This design was run with modified .lib files in place of the original ASAP7 PDK's. Gate delays, capacitances and power were changed (see the excerpt below), so these are not the results of the original ASAP7. The PDK's .lef, .gds and wire RC files are unchanged.

==> config.mk <==
export PLATFORM = asap7
export DESIGN_NAME = pc_redirect_unit_flat
export DESIGN_NICKNAME = d
export VERILOG_FILES = /design/src/rtl/pc_redirect_unit_if.sv /design/src/rtl/pc_redirect_unit.sv /design/src/flat_wrapper.sv
export SDC_FILE = /design/constraint.sdc
export NUM_CORES = 1
export LEC_CHECK = 0
export ABC_AREA = 1
export BUFFER_PORTS_ARGS = -buffer_cell BUFx2_ASAP7_75t_R
export CAP_MARGIN = 20
export CORE_AREA = 1 1 16.2 16.4
export CORNER = TC
export DETAILED_ROUTE_END_ITERATION = 16
export DIE_AREA = 0 0 17.2 17.4
export PLACE_DENSITY = 0.82
export SKIP_CTS_REPAIR_TIMING = 1
export SYNTH_ARGS = -nofsm -noshare
export SYNTH_HDL_FRONTEND = slang
export SYNTH_SLANG_ARGS = --single-unit
export TC_NLDM_LIB_FILES = /design/modified/asap7sc7p5t_AO_RVT_TT_nldm_211120.lib /design/modified/asap7sc7p5t_INVBUF_RVT_TT_nldm_220122.lib /design/modified/asap7sc7p5t_OA_RVT_TT_nldm_211120.lib /design/modified/asap7sc7p5t_SIMPLE_RVT_TT_nldm_211120.lib /design/modified/asap7sc7p5t_SEQ_RVT_TT_nldm_220123.lib
==> constraint.sdc <==
# times in ps, capacitances in fF
create_clock -name clk -period 980 [get_ports clk]
set_clock_uncertainty 15 [all_clocks]
set_input_delay 98 -clock clk [delete_from_list [all_inputs] [get_ports clk]]
set_output_delay 98 -clock clk [all_outputs]
set_load 2 [all_outputs]
==> src/rtl/pc_redirect_unit_if.sv <==
// Request/response bundle between the pipeline control and the PC redirect unit.
// The master side raises stalls and redirect requests. The slave side is the
// PC unit, which returns the fetch address, the resolution-stage link value and
// the flush/misalign strobes.
interface pc_redirect_unit_if #(
    parameter int WIDTH = 32
);
    logic             stall;
    logic             redirect_valid;
    logic             redirect_mode;
    logic [WIDTH-1:0] redirect_addr;
    logic [WIDTH-1:0] pc;
    logic [WIDTH-1:0] pc_res;
    logic             res_valid;
    logic             flush;
    logic             misalign;

    modport master (
        output stall, redirect_valid, redirect_mode, redirect_addr,
        input  pc, pc_res, res_valid, flush, misalign
    );

    modport slave (
        input  stall, redirect_valid, redirect_mode, redirect_addr,
        output pc, pc_res, res_valid, flush, misalign
    );
endinterface

==> src/rtl/pc_redirect_unit.sv <==
// Program-counter unit for the five-stage pipeline.
// It produces the fetch PC and carries each instruction's link value (PC+INC)
// and valid bit down to RES_STAGE. A redirect that arrives from a valid
// instruction in that stage is taken two edges later. The one wrong-path fetch
// in between is marked invalid.
module pc_redirect_unit #(
    parameter int               WIDTH     = 32,
    parameter logic [WIDTH-1:0] RESET_PC  = '0,
    parameter int               RES_STAGE = 3,
    parameter int               INC       = 4
) (
    input  logic                 clk,
    input  logic                 rst_n,
    pc_redirect_unit_if.slave    bus
);
    localparam int               DEPTH    = RES_STAGE - 1;
    localparam logic [WIDTH-1:0] INC_W    = WIDTH'(INC);
    localparam logic [WIDTH-1:0] LOW_MASK = WIDTH'(INC - 1);

    logic [WIDTH-1:0] pc_q, pc_d;
    logic [WIDTH-1:0] target_q, target_d;
    logic             pend_q, pend_d;
    logic             mis_q, mis_d;
    logic [WIDTH-1:0] lnk_q [DEPTH];
    logic [WIDTH-1:0] lnk_d [DEPTH];
    logic [DEPTH-1:0] vld_q, vld_d;

    logic             accept;
    logic             flush_w;
    logic [WIDTH-1:0] raw_target;

    // Next-state logic: accept a redirect, advance the fetch PC and shift the link/valid pipeline
    always_comb begin
        pc_d       = pc_q;
        target_d   = target_q;
        pend_d     = pend_q;
        mis_d      = mis_q;
        lnk_d      = lnk_q;
        vld_d      = vld_q;
        accept     = bus.redirect_valid & vld_q[DEPTH-1] & ~pend_q & ~bus.stall;
        raw_target = bus.redirect_mode ? bus.redirect_addr
                                       : (lnk_q[DEPTH-1] + bus.redirect_addr);

        if (!bus.stall) begin
            lnk_d[0] = pc_q + INC_W;
            vld_d[0] = ~pend_q & ~accept;
            for (int k = 1; k < DEPTH; k++) begin
                lnk_d[k] = lnk_q[k-1];
                vld_d[k] = vld_q[k-1] & ~accept;
            end

            if (pend_q) begin
                pc_d   = target_q;
                pend_d = 1'b0;
            end else begin
                pc_d = pc_q + INC_W;
            end

            if (accept) begin
                pend_d   = 1'b1;
                target_d = raw_target & ~LOW_MASK;
                mis_d    = |(raw_target & LOW_MASK);
            end
        end
    end

    // State registers; reset discards any pending redirect
    always_ff @(posedge clk or negedge rst_n) begin
        if (!rst_n) begin
            pc_q     <= RESET_PC;
            target_q <= '0;
            pend_q   <= 1'b0;
            mis_q    <= 1'b0;
            vld_q    <= '0;
            for (int k = 0; k < DEPTH; k++) begin
                lnk_q[k] <= '0;
            end
        end else begin
            pc_q     <= pc_d;
            target_q <= target_d;
            pend_q   <= pend_d;
            mis_q    <= mis_d;
            vld_q    <= vld_d;
            for (int k = 0; k < DEPTH; k++) begin
                lnk_q[k] <= lnk_d[k];
            end
        end
    end

    assign flush_w       = pend_q & ~bus.stall;
    assign bus.flush     = flush_w;
    assign bus.misalign  = flush_w & mis_q;
    assign bus.pc        = pc_q;
    assign bus.pc_res    = lnk_q[DEPTH-1];
    assign bus.res_valid = vld_q[DEPTH-1];
endmodule

==> src/flat_wrapper.sv <==
// flat-port wrapper written by rule: the top's interface ports become plain ports
module pc_redirect_unit_flat 
#(
    parameter int               WIDTH     = 32,
    parameter logic [WIDTH-1:0] RESET_PC  = '0,
    parameter int               RES_STAGE = 3,
    parameter int               INC       = 4
)
  (clk, rst_n, bus_stall, bus_redirect_valid, bus_redirect_mode, bus_redirect_addr, bus_pc, bus_pc_res, bus_res_valid, bus_flush, bus_misalign);
  pc_redirect_unit_if #(.WIDTH(WIDTH)) bus_i ();
  input  logic clk;
  input  logic rst_n;
  input wire logic [$bits(bus_i.stall)-1:0] bus_stall;
  input wire logic [$bits(bus_i.redirect_valid)-1:0] bus_redirect_valid;
  input wire logic [$bits(bus_i.redirect_mode)-1:0] bus_redirect_mode;
  input wire logic [$bits(bus_i.redirect_addr)-1:0] bus_redirect_addr;
  output wire logic [$bits(bus_i.pc)-1:0] bus_pc;
  output wire logic [$bits(bus_i.pc_res)-1:0] bus_pc_res;
  output wire logic [$bits(bus_i.res_valid)-1:0] bus_res_valid;
  output wire logic [$bits(bus_i.flush)-1:0] bus_flush;
  output wire logic [$bits(bus_i.misalign)-1:0] bus_misalign;
  assign bus_i.stall = bus_stall;
  assign bus_i.redirect_valid = bus_redirect_valid;
  assign bus_i.redirect_mode = bus_redirect_mode;
  assign bus_i.redirect_addr = bus_redirect_addr;
  assign bus_pc = bus_i.pc;
  assign bus_pc_res = bus_i.pc_res;
  assign bus_res_valid = bus_i.res_valid;
  assign bus_flush = bus_i.flush;
  assign bus_misalign = bus_i.misalign;
  pc_redirect_unit #(.WIDTH(WIDTH), .RESET_PC(RESET_PC), .RES_STAGE(RES_STAGE), .INC(INC)) u_core (.clk(clk), .rst_n(rst_n), .bus(bus_i));
endmodule
==> asap7_excerpts/config.mk <==
# Some lines of asap7/config.mk
# A value set with ?= is a default, which the design's own settings replace.
export DONT_USE_CELLS          = *x1p*_ASAP7* *xp*_ASAP7*
export DONT_USE_CELLS          += SDF* ICG*
export IO_PLACER_H             ?= M4
export IO_PLACER_V             ?= M5
export PLACE_DENSITY ?= 0.60
export MIN_ROUTING_LAYER       ?= M2
export MIN_CLK_ROUTING_LAYER   ?= M4
export MAX_ROUTING_LAYER       ?= M7
==> asap7_excerpts/tech.lef <==
# Some lines of asap7/lef/asap7_tech_1x_201209.lef
LAYER M2
  TYPE ROUTING ;
  DIRECTION HORIZONTAL ;
  WIDTH 0.018 ;
  PITCH 0.045 0.036 ;
END M2
LAYER M3
  TYPE ROUTING ;
  DIRECTION VERTICAL ;
  PITCH 0.036 ;
  WIDTH 0.018 ;
END M3
LAYER M4
  TYPE ROUTING ;
  DIRECTION HORIZONTAL ;
  PITCH 0.048 ;
  WIDTH 0.024 ;
END M4
LAYER M5
  TYPE ROUTING ;
  DIRECTION VERTICAL ;
  PITCH 0.048 ;
  WIDTH 0.024 ;
END M5
LAYER M6
  TYPE ROUTING ;
  DIRECTION HORIZONTAL ;
  PITCH 0.064 ;
  WIDTH 0.032 ;
END M6
LAYER M7
  TYPE ROUTING ;
  DIRECTION VERTICAL ;
  PITCH 0.064 ;
  WIDTH 0.032 ;
  TYPE ROUTING ;
  DIRECTION VERTICAL ;
END M7
# Some lines of asap7/lef/asap7sc7p5t_28_R_1x_220121a.lef
SITE asap7sc7p5t
  CLASS CORE ;
  SIZE 0.054 BY 0.270 ;
END asap7sc7p5t
==> asap7_excerpts/setRC.tcl <==
# Some lines of asap7/setRC.tcl
# kohm/um and fF/um, for estimates until the routed wires are extracted.
set_layer_rc -layer M2 -resistance 4.62311E-02 -capacitance 1.84542E-01
set_layer_rc -layer M3 -resistance 3.63251E-02 -capacitance 1.53955E-01
set_layer_rc -layer M4 -resistance 2.03083E-02 -capacitance 1.89434E-01
set_layer_rc -layer M5 -resistance 1.93005E-02 -capacitance 1.71593E-01
set_layer_rc -layer M6 -resistance 1.18619E-02 -capacitance 1.76146E-01
set_layer_rc -layer M7 -resistance 1.25311E-02 -capacitance 1.47030E-01
set_wire_rc -signal -resistance 3.23151E-02 -capacitance 1.73323E-01
set_wire_rc -clock -resistance 5.13971E-02 -capacitance 1.44549E-01
==> asap7_excerpts/modified/cells.lib <==
/* Modified .lib (not the original ASAP7 values) */
/* An excerpt, not the whole library; the values are the modified ones that the flow read. It holds,
   for a selection of cell families, the type with the most total area after synthesis (run 1). Some
   cells of the worst setup path after layout (run 1) are included. Some of that path's arcs have
   their delay table, with only the index points near the path's slews and loads. The other tables
   are samples, cut to their first index points. All files have the units and conditions of the
   first. Everything else is left out. */
/* /design/modified/asap7sc7p5t_AO_RVT_TT_nldm_211120.lib (modified) */
library (asap7sc7p5t_AO_RVT_TT_nldm_211120) {
  delay_model : table_lookup;
  capacitive_load_unit (1,ff);
  leakage_power_unit : "1pW";
  time_unit : "1ps";
  voltage_unit : "1V";
  input_threshold_pct_fall : 50;
  input_threshold_pct_rise : 50;
  nom_voltage : 0.7;
  output_threshold_pct_fall : 50;
  output_threshold_pct_rise : 50;
  slew_lower_threshold_pct_fall : 10;
  slew_lower_threshold_pct_rise : 10;
  slew_upper_threshold_pct_fall : 90;
  slew_upper_threshold_pct_rise : 90;
  lu_table_template (delay_template_7x7_x1) {
    variable_1 : input_net_transition;
    variable_2 : total_output_net_capacitance;
  }
  power_lut_template (power_template_7x7_x1) {
    variable_1 : input_transition_time;
    variable_2 : total_output_net_capacitance;
  }
  cell (AOI21x1_ASAP7_75t_R) {
    area : 0.11664;
    leakage_power () {
      value : 105.376;
    }
    pin (Y) {
      direction : output;
      function : "(!A1 * !B) + (!A2 * !B)";
      max_capacitance : 23.04;
      timing () {
        related_pin : "A1";
        timing_sense : negative_unate;
        timing_type : combinational;
        cell_rise (delay_template_7x7_x1) {
          index_1 ("5, 10");
          index_2 ("0.36, 0.72");
          values ( \
            "8.88191, 10.5429", \
            "10.2376, 11.8829" \
          );
        }
      }
      internal_power () {
        related_pin : "B";
        when : "(!A1 * !A2)";
        rise_power (power_template_7x7_x1) {
          index_1 ("5, 10, 20");
          index_2 ("0.36, 0.72");
          values ( \
            "0.164877, 0.167443", \
            "0.161143, 0.164334", \
            "0.160973, 0.160933" \
          );
        }
      }
    }
    pin (A1) {
      direction : input;
      capacitance : 0.945642;
      rise_capacitance : 0.934005;
      fall_capacitance : 0.945642;
    }
    pin (A2) {
      direction : input;
      capacitance : 0.818796;
      rise_capacitance : 0.818796;
      fall_capacitance : 0.818095;
    }
    pin (B) {
      direction : input;
      capacitance : 0.964215;
      rise_capacitance : 0.964215;
      fall_capacitance : 0.96254;
    }
  }
}
/* /design/modified/asap7sc7p5t_INVBUF_RVT_TT_nldm_220122.lib (modified) */
library (asap7sc7p5t_INVBUF_RVT_TT_nldm_211120) {
  lu_table_template (delay_template_7x7_x1) {
    variable_1 : input_net_transition;
    variable_2 : total_output_net_capacitance;
  }
  cell (BUFx2_ASAP7_75t_R) {
    area : 0.0729;
    leakage_power () {
      value : 73.67;
    }
    pin (Y) {
      direction : output;
      function : "A";
      max_capacitance : 92.16;
      timing () {
        related_pin : "A";
        timing_sense : positive_unate;
        timing_type : combinational;
        cell_fall (delay_template_7x7_x1) {
          index_1 ("5, 10");
          index_2 ("1.44, 2.88");
          values ( \
            "21.2393, 24.7454", \
            "23.1774, 26.7084" \
          );
        }
      }
    }
    pin (A) {
      direction : input;
      capacitance : 0.464823;
      rise_capacitance : 0.464823;
      fall_capacitance : 0.46478;
    }
  }
  cell (BUFx3_ASAP7_75t_R) {
    area : 0.08748;
    pin (Y) {
      direction : output;
      function : "A";
      max_capacitance : 92.16;
      timing () {
        related_pin : "A";
        timing_sense : positive_unate;
        timing_type : combinational;
        cell_fall (delay_template_7x7_x1) {
          index_1 ("40, 80");
          index_2 ("11.52, 23.04");
          values ( \
            "47.2826, 61.7336", \
            "57.8675, 72.4603" \
          );
        }
      }
    }
    pin (A) {
      direction : input;
      capacitance : 0.547743;
      rise_capacitance : 0.547743;
      fall_capacitance : 0.547722;
    }
  }
  cell (INVx1_ASAP7_75t_R) {
    area : 0.04374;
    leakage_power () {
      value : 41.4386;
    }
    pin (Y) {
      direction : output;
      function : "!A";
      max_capacitance : 46.08;
      timing () {
        related_pin : "A";
        timing_sense : negative_unate;
        timing_type : combinational;
        cell_rise (delay_template_7x7_x1) {
          index_1 ("5, 10");
          index_2 ("0.72, 1.44");
          values ( \
            "8.91022, 12.6952", \
            "11.2222, 14.9845" \
          );
        }
      }
    }
    pin (A) {
      direction : input;
      capacitance : 0.582732;
      rise_capacitance : 0.582732;
      fall_capacitance : 0.582468;
    }
  }
}
/* /design/modified/asap7sc7p5t_OA_RVT_TT_nldm_211120.lib (modified) */
library (asap7sc7p5t_OA_RVT_TT_nldm_211120) {
  lu_table_template (delay_template_7x7_x1) {
    variable_1 : input_net_transition;
    variable_2 : total_output_net_capacitance;
  }
  power_lut_template (power_template_7x7_x1) {
    variable_1 : input_transition_time;
    variable_2 : total_output_net_capacitance;
  }
  cell (OAI21x1_ASAP7_75t_R) {
    area : 0.11664;
    leakage_power () {
      value : 77.0468;
    }
    pin (Y) {
      direction : output;
      function : "(!A1 * !A2) + (!B)";
      max_capacitance : 46.08;
      timing () {
        related_pin : "A1";
        timing_sense : negative_unate;
        timing_type : combinational;
        cell_rise (delay_template_7x7_x1) {
          index_1 ("5, 10");
          index_2 ("0.72, 1.44, 2.88");
          values ( \
            "11.3648, 14.4995, 20.7209", \
            "13.0335, 16.1997, 22.4604" \
          );
        }
      }
      internal_power () {
        related_pin : "B";
        when : "(!A1 * A2)";
        rise_power (power_template_7x7_x1) {
          index_1 ("5, 10");
          index_2 ("0.72, 1.44");
          values ( \
            "0.384218, 0.388345", \
            "0.373027, 0.3805" \
          );
        }
      }
    }
    pin (A1) {
      direction : input;
      capacitance : 1.33488;
      rise_capacitance : 1.33488;
      fall_capacitance : 1.31646;
    }
    pin (A2) {
      direction : input;
      capacitance : 1.143;
      rise_capacitance : 1.143;
      fall_capacitance : 1.14291;
    }
    pin (B) {
      direction : input;
      capacitance : 1.50083;
      rise_capacitance : 1.49826;
      fall_capacitance : 1.50083;
    }
  }
}
/* /design/modified/asap7sc7p5t_SIMPLE_RVT_TT_nldm_211120.lib (modified) */
library (asap7sc7p5t_SIMPLE_RVT_TT_nldm_211120) {
  lu_table_template (delay_template_7x7_x1) {
    variable_1 : input_net_transition;
    variable_2 : total_output_net_capacitance;
  }
  cell (AND2x2_ASAP7_75t_R) {
    area : 0.08748;
    leakage_power () {
      value : 152.782;
    }
    pin (Y) {
      direction : output;
      function : "(A * B)";
      max_capacitance : 92.16;
      timing () {
        related_pin : "B";
        timing_sense : positive_unate;
        timing_type : combinational;
        cell_fall (delay_template_7x7_x1) {
          index_1 ("20, 40, 80, 160");
          index_2 ("1.44, 2.88");
          values ( \
            "25.5911, 28.8371", \
            "32.3742, 35.7329", \
            "41.9282, 45.5063", \
            "55.3398, 59.3402" \
          );
        }
      }
    }
    pin (A) {
      direction : input;
      capacitance : 0.449493;
      rise_capacitance : 0.449493;
      fall_capacitance : 0.437196;
    }
    pin (B) {
      direction : input;
      capacitance : 0.489479;
      rise_capacitance : 0.489203;
      fall_capacitance : 0.489479;
    }
  }
  cell (NAND2x1_ASAP7_75t_R) {
    area : 0.08748;
    leakage_power () {
      value : 50.1795;
    }
    pin (Y) {
      direction : output;
      function : "(!A) + (!B)";
      max_capacitance : 46.08;
      timing () {
        related_pin : "A";
        timing_sense : negative_unate;
        timing_type : combinational;
        cell_rise (delay_template_7x7_x1) {
          index_1 ("5, 10");
          index_2 ("0.72, 1.44, 2.88");
          values ( \
            "11.4148, 14.6754, 21.0351", \
            "13.3018, 16.6694, 23.0078" \
          );
        }
      }
    }
    pin (A) {
      direction : input;
      capacitance : 0.891165;
      rise_capacitance : 0.891165;
      fall_capacitance : 0.858574;
    }
    pin (B) {
      direction : input;
      capacitance : 0.891298;
      rise_capacitance : 0.889959;
      fall_capacitance : 0.891298;
    }
  }
  cell (NOR2x1_ASAP7_75t_R) {
    area : 0.08748;
    leakage_power () {
      value : 52.5202;
    }
    pin (Y) {
      direction : output;
      function : "(!A * !B)";
      max_capacitance : 46.08;
      timing () {
        related_pin : "A";
        timing_sense : negative_unate;
        timing_type : combinational;
        cell_fall (delay_template_7x7_x1) {
          index_1 ("40, 80, 160");
          index_2 ("0.72, 1.44");
          values ( \
            "30.2424, 36.7231", \
            "40.8923, 49.1122", \
            "55.269, 66.547" \
          );
        }
      }
    }
    pin (A) {
      direction : input;
      capacitance : 1.08147;
      rise_capacitance : 1.04084;
      fall_capacitance : 1.08147;
    }
    pin (B) {
      direction : input;
      capacitance : 1.09855;
      rise_capacitance : 1.09855;
      fall_capacitance : 1.09589;
    }
  }
  cell (OR2x2_ASAP7_75t_R) {
    area : 0.08748;
    leakage_power () {
      value : 111.138;
    }
    pin (Y) {
      direction : output;
      function : "(A) + (B)";
      max_capacitance : 92.16;
      timing () {
        related_pin : "A";
        timing_sense : positive_unate;
        timing_type : combinational;
        cell_rise (delay_template_7x7_x1) {
          index_1 ("5, 10");
          index_2 ("1.44, 2.88, 5.76");
          values ( \
            "25.0447, 29.6115, 37.7808", \
            "27.4327, 32.021, 40.1941" \
          );
        }
      }
    }
    pin (A) {
      direction : input;
      capacitance : 0.415508;
      rise_capacitance : 0.406276;
      fall_capacitance : 0.415508;
    }
    pin (B) {
      direction : input;
      capacitance : 0.427026;
      rise_capacitance : 0.427026;
      fall_capacitance : 0.426038;
    }
  }
  cell (TIEHIx1_ASAP7_75t_R) {
    area : 0.04374;
    leakage_power () {
      value : 0.89437;
    }
    pin (H) {
      direction : output;
      function : "1";
    }
  }
  cell (XNOR2x2_ASAP7_75t_R) {
    area : 0.16038;
    leakage_power () {
      value : 274.383;
    }
    pin (Y) {
      direction : output;
      function : "(A * B) + (!A * !B)";
      max_capacitance : 92.16;
      timing () {
        related_pin : "A";
        timing_sense : positive_unate;
        timing_type : combinational;
        when : "B";
        cell_rise (delay_template_7x7_x1) {
          index_1 ("5, 10, 20");
          index_2 ("1.44, 2.88");
          values ( \
            "24.802, 28.9877", \
            "26.1096, 30.2948", \
            "28.6559, 32.8271" \
          );
        }
      }
    }
    pin (A) {
      direction : input;
      capacitance : 0.972655;
      rise_capacitance : 0.968393;
      fall_capacitance : 0.972655;
    }
    pin (B) {
      direction : input;
      capacitance : 0.940348;
      rise_capacitance : 0.940348;
      fall_capacitance : 0.83577;
    }
  }
}
/* /design/modified/asap7sc7p5t_SEQ_RVT_TT_nldm_220123.lib (modified) */
library (asap7sc7p5t_SEQ_RVT_TT_nldm_220123) {
  lu_table_template (delay_template_7x7) {
    variable_1 : input_net_transition;
    variable_2 : total_output_net_capacitance;
  }
  power_lut_template (passive_power_template_7x1) {
    variable_1 : input_transition_time;
  }
  cell (DFFASRHQNx1_ASAP7_75t_R) {
    area : 0.37908;
    leakage_power () {
      value : 323.182;
    }
    pin (QN) {
      direction : output;
      function : "IQN";
      max_capacitance : 46.08;
      timing () {
        related_pin : "CLK";
        timing_sense : non_unate;
        timing_type : rising_edge;
        cell_rise (delay_template_7x7) {
          index_1 ("5, 10, 20");
          index_2 ("1.44, 2.88, 5.76");
          values ( \
            "70.5907, 81.252, 98.8859", \
            "72.7445, 83.413, 101.048", \
            "76.9604, 87.6174, 105.246" \
          );
        }
      }
    }
    pin (CLK) {
      direction : input;
      capacitance : 0.45827;
      rise_capacitance : 0.45827;
      fall_capacitance : 0.456485;
      internal_power () {
        when : "(!D * !RESETN * !SETN * !QN)";
        rise_power (passive_power_template_7x1) {
          index_1 ("5, 10");
          values ( \
            "0.205601, 0.203363" \
          );
        }
      }
    }
    pin (D) {
      direction : input;
      capacitance : 0.556062;
      rise_capacitance : 0.556062;
      fall_capacitance : 0.553167;
    }
    pin (RESETN) {
      direction : input;
      capacitance : 0.732392;
      rise_capacitance : 0.732392;
      fall_capacitance : 0.729951;
    }
    pin (SETN) {
      direction : input;
      capacitance : 1.06866;
      rise_capacitance : 1.06647;
      fall_capacitance : 1.06866;
    }
    ff (IQN,IQNN) {
      clear : "!SETN";
      clocked_on : "CLK";
      next_state : "!D";
      preset : "!RESETN";
    }
  }
}
# results with the modified .lib
# After elaboration in Yosys (flattened, before gate mapping)
# Index checks and enable logic that the tools add are counted.
# totals
regBits,130
in_bits,37
output_inout_bits,67
# op_classes
addsub,2
n_bitwise,10
reduce_logical,2
muxes,3
# ops
cell,n
$mux 32,2
$add 32x3->32 const B,1
$add 32x32->32,1
$and 1x1->1,7
$not 1->1,3
$reduce_and 2->1,1
$reduce_or 2->1,1
$mux 1,1

# Longest topological paths before layout
# Gate-level depths: netlist (run 1).
# depth
depth_word,5
depth_mapped,12
mapped_depth_nobuf,12

# Least setup slack after synthesis (run 1)
# Ideal clock, no wire load.
# synth_path
kind,register to register
start,"reg u_core.pc_q[2], in the netlist u_core.bus.pc[2]"
end,"reg u_core.pc_q[27], in the netlist u_core.bus.pc[27]"
required_time_ps,931.6
t_arrival_ps,329.3
slack_ps,602.3
stages_incl_launch_ff,10
synth_period_minus_slack_ps,377.7
path_buffers,1
path_cell_list,DFFASRHQNx1 > NOR2x2 > AND3x1 > BUFx6f > AND3x4 > AND3x4 > NAND2x2 > OR2x2 > NAND2x2 > OAI21x1
# synth_between
elab_chain_cells,2
# synth_lines
element,line_no,rtl
start: declaration,pc_redirect_unit.sv:20,"logic [WIDTH-1:0] pc_q, pc_d;"
start signal: assignment,pc_redirect_unit.sv:79,pc_q <= pc_d;
$add 32x3->32,pc_redirect_unit.sv:56,pc_d = pc_q + INC_W;
$mux 32,pc_redirect_unit.sv:52,if (pend_q) begin
# Every way passes these cells.
# A chain may end at the register's enable or synchronous reset.

# Worst setup path after layout (run 1)
# layout_path
start,reg u_core.pend_q
end,out bus_misalign
# layout_between
elab_chain_cells,2
# layout_lines
element,line_no,rtl
start: declaration,pc_redirect_unit.sv:22,"logic pend_q, pend_d;"
start signal: assignment,pc_redirect_unit.sv:81,pend_q <= pend_d;
$and 1x1->1,pc_redirect_unit.sv:90,assign flush_w = pend_q & ~bus.stall;
$and 1x1->1,pc_redirect_unit.sv:92,assign bus.misalign = flush_w & mis_q;
end: declaration,flat_wrapper.sv:21,output wire logic [$bits(bus_i.misalign)-1:0] bus_misalign;
# Every way passes these cells.

# Use of the excerpt's cells after synthesis (run 1)
# synth_cells_by_type
cell_type,n,total_area_um2
DFFASRHQNx1,124,47.006
AOI21x1,112,13.064
OAI21x1,96,11.197
AND2x2,111,9.710
NAND2x1,86,7.523
XNOR2x2,35,5.613
INVx1,124,5.424
NOR2x1,60,5.249
BUFx2,71,5.176
OR2x2,13,1.137
BUFx3,3,0.262
TIEHIx1,1,0.044
other types (25),233,26.390
all cells,1069,137.796

# Worst setup path after layout (run 1), arc by arc
# Extracted parasitics: loads include the wires, and delays are computed at the effective capacitance, not at the whole load.
# layout_launch
kind,register to output
launch_clock_arrival_ps,92.5
# layout_path_arcs
cell_type,pins,edge_in_out,wire_delay_in_ps,input_slew_ps,load_fF,arc_delay_ps
DFFASRHQNx1,CLK -> QN,rise -> rise,0.0,17.1,3.10,87.7
NOR2x1,A -> Y,rise -> fall,0.2,52.0,0.57,31.9
BUFx3,A -> Y,fall -> fall,0.0,43.8,14.01,48.4
AND2x2,B -> Y,fall -> fall,2.0,46.8,0.78,32.4
BUFx2,A -> Y,fall -> fall,0.1,9.4,2.18,24.7
# layout_path_end
t_arrival_ps,320.3
required_time_ps,867.0
slack_ps,546.7

# results with the modified .lib
==> results.md, run 1 <==
- Flop2flop setup slack: 563 ps
- Largest net degree at the start of global routing: 71
- Peak Freq: 2308 MHz
- Final WL: 2884 um
- Insertion delay to the later sink of the worst-skew pair: 95 ps
- Synth warnings: 1
- Leakage: 88.29 nW
- Layout cell share with drive strength beyond 1: 32.11%
- Max Cap Viol: 0
- GRT Total Usage: 11.84%
- I/O Buffers: 99
- Slowest Stage Delay on Critical Path: 88 ps
- Crit path DAT: 320 ps
- Max transition margin: 29.73%
- Nets: 1279
- Syn_area_per_cell: 0.1289 um^2
- WL/cell: 2.110 um
- Cell Area, Placed: 148.6 um^2
- RSZ-0062 raised after global routing: false
- CP Class: register to output port
- Most frequent cells in the layout: DFFASRHQNx1 (124), TIEHIx1 (124), INVx1 (122)
- Share of synthesized area occupied by flip-flops and latches: 34.11%
- CTS tree: done
- Post-synthesis simple-gate area fraction: 21.85%
- Setup_tns: 0 ps
- Final worst-path cycle share: 44.21%
- Min Tclk post-route: 433.3 ps
- Drt first pass iters: 4
- RR Endpoint: u_core.bus.pc[28]
- Compound-gate portion of the synthesized area: 27.65%
- Cell Chain, Critical Path: NOR2x1, BUFx3, AND2x2, BUFx2
- Maximum VDD drop: 1.446 mV
- Hpwl dp: 2270 um
- Main combinational cell family by area after synthesis: compound AO/OA/AOI/OAI gates
- CTS clock-pin slew for the worst setup and hold paths: 18 ps
- Hold WC Path Type: primary input to async pin
- Clock Path Buffers: 2
- Post-synth top flop: DFFASRHQNx1
- Final count of pins violating max slew: 0
- FFs w/ async S/R, synth: 100.0%
- Vias in the first global route: 8751
- Crit path from: u_core.pend_q
- Top cell type's share of synthesized area: 34.11%
- Vias per cell: 7.173
- Distinct cells, synth: 37
- ANT nets after route: 0
- Least-Margin Pin Slew: 224.9 ps
- Req. time, crit path: 867 ps
- RR Startpoint: u_core.bus.pc[2]
- Residual DRC: 0
- Adder and majority cell fraction of the synthesized area: 0%
- Post-Synthesis Cells: 1069
- Status: finished, final reports clean
- Row count: 56
- Diode count: 0
- Fin. Hold Viols: 0
- Synth Cell Area: 137.8 um^2
- Die Y-Extent: 17.40 um
- CTS H-Tree Depth: 4
- Clock buffer count from CTS: 17
- Top-Level Pins: 104
- CP Launch Type: register
- Global-route wire length before repair: 4548 um
- Area contributors post-synth: DFFASRHQNx1 (34%), AOI21x1 (9.5%), OAI21x1 (8.1%)
- R2R depth: 8
- Initial Utilization: 60.06%
- Slowest CP cell: DFFASRHQNx1
- Routability cong.: 0.6157
- GR Overflow Total: 0
- P&R area growth vs syn: 11.81%
- Clock sinks: 124
- Core region area: 229.4 um^2
- Post-synthesis xor/xnor area fraction: 6.994%
- Finished Core Util: 67.15%
- Via count: 9806
- Setup crit end kind: output port
- Flops & latches, synth: 124
- Final Setup Violations: 0
- CP max FO: 17
- Die width: 17.20 um
- P per Cell Area: 4866 nW/um^2
- Cell taking the most area after synthesis: DFFASRHQNx1
- Root buffer cell: BUFx4
- # fillers: 1192
- Full die area: 299.3 um^2
- Initial DRC Count: 220
- Post-Layout Inst Area: 154.1 um^2
[Yosys cell counts, drive strengths merged, types with 6 or more instances]
cell type	instances
AO22	8
NAND2	97
NOR2	63
NAND3	14
OA22	15
OAI21	96
AND2	111
INV	151
XOR2	24
BUF	77
DFFASRHQN	124
OR2	13
AO21	68
XNOR2	36
AND3	16
AO221	8
AOI21	112
OA21	19
AOI22	6
[registers in the layout, summed over array words and instances (netlist names)]
register,cells
u_core.target_q,30
u_core.mis_q,1
u_core.bus.pc_res,30
u_core.vld_q,2
u_core.lnk_q,30
u_core.pend_q,1
u_core.bus.pc,30
[power breakdown]
group          leakage, nW  switching [W]  internal [W]
Combinational         60.7       0.000222      0.000160
Sequential            23.5      0.0000479      0.000162
Clock                 4.12      0.0000690     0.0000882
[how the worst max path moves through the flow]
stage,slack (ps),cells after the start,to
after floorplan,602,9,u_core.bus.pc[27]
after global placement,507,7,u_core.target_q[7]
after detailed placement,500,7,u_core.target_q[7]
after CTS,546,4,bus_misalign
after global routing,536,4,bus_misalign
final,547,4,bus_misalign
[cell families after synthesis]
logic type	count (synthesis)
AO/OA/AOI/OAI	336
AND/OR/NAND/NOR	319
buffers and inverters	228
flip-flops	124
XOR/XNOR	60
other	2
[final cells by class]
| type | count | area (um^2) | area share [%] |
|---|---|---|---|
| clock inverters | 14 | 1.983 | 1.287 |
| inverters | 151 | 7.100 | 4.609 |
| tie cells | 128 | 5.599 | 3.634 |
| multi-input cells | 715 | 77.84 | 50.53 |
| repair buffers | 105 | 7.786 | 5.053 |
| clock buffers | 18 | 3.485 | 2.262 |
| flip-flops and latches | 124 | 47.01 | 30.51 |
| well taps | 112 | 3.266 | 2.120 |
[worst max-delay path: cells and delay by family, from the launching register on]
kind	cells	cell delay, ps
and+or+nand+nor	2	64
buffers and inverters	2	73
DFF	1	88
[through the flow]
step	cells	hold WS [ps]	setup WS (ps)	power, W
2_1_floorplan	1195	52.89	602.3	0.0005301
3_3_place_gp	1335	59.11	506.5	0.0005883
3_5_place_dp	1335	58.88	500.0	0.0005924
4_1_cts	1367	12.42	546.2	0.0007498
5_1_grt	1367	9.373	536.0	0.0007776
6_report	1367	3.777	546.7	0.0007497
[layer usage]
metal | wire, um | track usage [%]
M2 | 1085 | 30.39
M3 | 1368 | 22.63
M4 | 350 | 2.585
M5 | 79 | 2.580
M6 | 0 | 0
M7 | 0 | 0
No activity file was read; power rests on OpenSTA's default activity.
==> run 2, diff against run 1 <==
- CORE_AREA: 1 1 16.2 16.4 -> 1 1 17 17.2
- DIE_AREA: 0 0 17.2 17.4 -> 0 0 18 18.2
- PLACE_DENSITY: 0.82 -> 0.79
- clock period: 980 -> 390 ps (I/O delays scaled with it)
# results with the modified .lib
==> run 2 against run 1 <==
Effect of this change: the flow now finishes with violations (negative hold slack); core utilization down 3.6 points; sequential power rose to 2.5 times the previous value; design area up 4.6%; power rose to 2.6 times the previous value; via count up 4.3%; clock power rose to 2.5 times the previous value; sequential share of layout area down 1.3 points; non-clock buffer count up 87; worst setup slack worse by 530 ps; global-route usage down 0.53 points; die area up 9.5%; critical path type is now register to register; critical endpoint is now u_core.target_q[11]; largest cell class unchanged; largest power group unchanged.
==> results.md, run 2 (synthesized netlist as in run 1, its figures left out) <==
- Via count: 10220
- # fillers: 1274
- P&R area growth vs syn: 16.97%
- Maximum VDD drop: 3.817 mV
- GR Overflow Total: 0
- Status: finished, violations left
- Hpwl dp: 2363 um
- CP Class: register to register
- Final count of pins violating max slew: 0
- Core region area: 253.8 um^2
- Final worst-path cycle share: 96.47%
- Drt first pass iters: 4
- Cell Chain, Critical Path: INVx2, NAND2x1, NAND2x1, NAND2x1, OAI21x1, INVx2, OAI21x1, XNOR2x2, AOI21x1, AO21x1
- Final worst slack: 13.75 ps
- Post-Layout Inst Area: 161.2 um^2
- Setup_tns: 0 ps
- Crit path DAT: 430 ps
- Slowest Stage Delay on Critical Path: 89 ps
- Top-Level Pins: 104
- Min Tclk post-route: 376.2 ps
- Max Cap Viol: 0
- Pre-CTS setup slack: 14.17 ps
- Slowest CP cell: DFFASRHQNx1
- Root buffer cell: BUFx4
- ANT nets after route: 0
- Post-Layout Cell Count: 1460
- Insertion delay to the later sink of the worst-skew pair: 99 ps
- Layout cell share with drive strength beyond 1: 36.59%
- Top cell by count, worst path: NAND2x1
- Hold WS: -0.6459 ps
- Final Setup Violations: 0
- CP max FO: 3
- Failing checks: negative hold slack
- Row count: 59
- Global-route wire length before repair: 4655 um
- Most frequent cells in the layout: BUFx2 (169), DFFASRHQNx1 (124), TIEHIx1 (124)
- Hold WC Path Type: primary input to register
- Vias per cell: 7.003
- Crit-path leading delay family: flip-flops
- Die width: 18 um
- Req. time, crit path: 443 ps
- Full die area: 327.6 um^2
- Peak Freq: 2658 MHz
- Commonest non-fill, non-tap cell in the layout: BUFx2
- Total Power: 0.001921 W
- WL/cell: 2.136 um
- P per Cell Area: 11920 nW/um^2
- Vias in the first global route: 8861
- CP Launch Type: register
- FF/Latch Area: 47.01 um^2
- CTS clock-pin slew for the worst setup and hold paths: 18 ps
- Diode count: 0
- I/O Buffers: 99
- Clock buffer count from CTS: 17
- Clock sinks: 124
- Initial Utilization: 54.30%
- GRT Total Usage: 11.31%
- Max transition margin: 21.28%
- CTS tree: done
- Initial DRC Count: 236
- Least-Margin Pin Slew: 251.9 ps
- Setup crit end kind: register
- CTS H-Tree Depth: 4
- Leakage: 92.74 nW
- Final WL: 3118 um
- Routability cong.: 0.5959
- RSZ-0062 raised after global routing: false
- Cell Area, Placed: 150.3 um^2
- Die Y-Extent: 18.20 um
- Placed cell count: 1354
- Nets: 1366
- Crit path buffers/inverters: 2
- Area of the multi-input gates: 77.90 um^2
- Residual DRC: 0
- Clock Path Buffers: 2
- Largest net degree at the start of global routing: 102
- Fin. Hold Viols: 1
==> run 2: layout make-up <==
class                      count  share of cell area [%]
clock buffer                  18                   2.135
clock inverter                14                   1.230
inverter                     151                   4.405
multi-input combinational    715                   48.33
sequential                   124                   29.16
tap                          118                   2.135
tie                          128                   3.474
timing repair buffer         192                   9.127
==> run 2: routing by layer <==
metal | global-route usage, % | up-vias | share of wire, % | wire (um)
M3 | 22.37 | 701 | 50 | 1559
M4 | 2.320 | 104 | 11 | 331
M7 | 0 | - | 0 | 0
M6 | 0 | 0 | 0 | 0
M1 | - | 3805 | - | -
M2 | 27.86 | 5612 | 36 | 1134
M5 | 2.875 | 2 | 3.0 | 92
==> run 2: stage by stage <==
step / util, % / hold slack (ps)
finish: 63.52 / -0.6459
detailed placement: 59.21 / 46.09
floorplan: - / -2.453
global placement: 59.21 / 47.78
global route: 63.52 / -0.6482
CTS: 61.35 / -59.28
==> run 2: worst paths after layout <==
path,end,from,depth (start not counted),slack (ps)
setup reg to reg,u_core.target_q[11],u_core.bus.pc_res[7],10,14
min in group asynchronous,u_core.bus.pc[16],rst_n,5,16
setup / recovery,u_core.target_q[11],u_core.bus.pc_res[7],10,14
hold / removal,u_core.lnk_q[34],bus_stall,3,-0.6
max in group asynchronous,u_core.target_q[11],rst_n,5,244
hold reg to reg,u_core.target_q[4],u_core.target_q[4],1,56
==> run 2: worst register-to-register path: cells and delay by family, from the launching register on <==
kind | cells | stage delay (ps)
DFF | 1 | 89
AOI/OAI and AO/OA | 4 | 82
and+or+nand+nor | 3 | 68
buffers and inverters | 2 | 51
xor gates and xnor gates | 1 | 47
==> run 2: power by group <==
group | internal, W | switching (W)
logic | 0.000424 | 0.000574
clock network | 0.000219 | 0.000177
registers | 0.000407 | 0.000119
total | 0.00105 | 0.000870
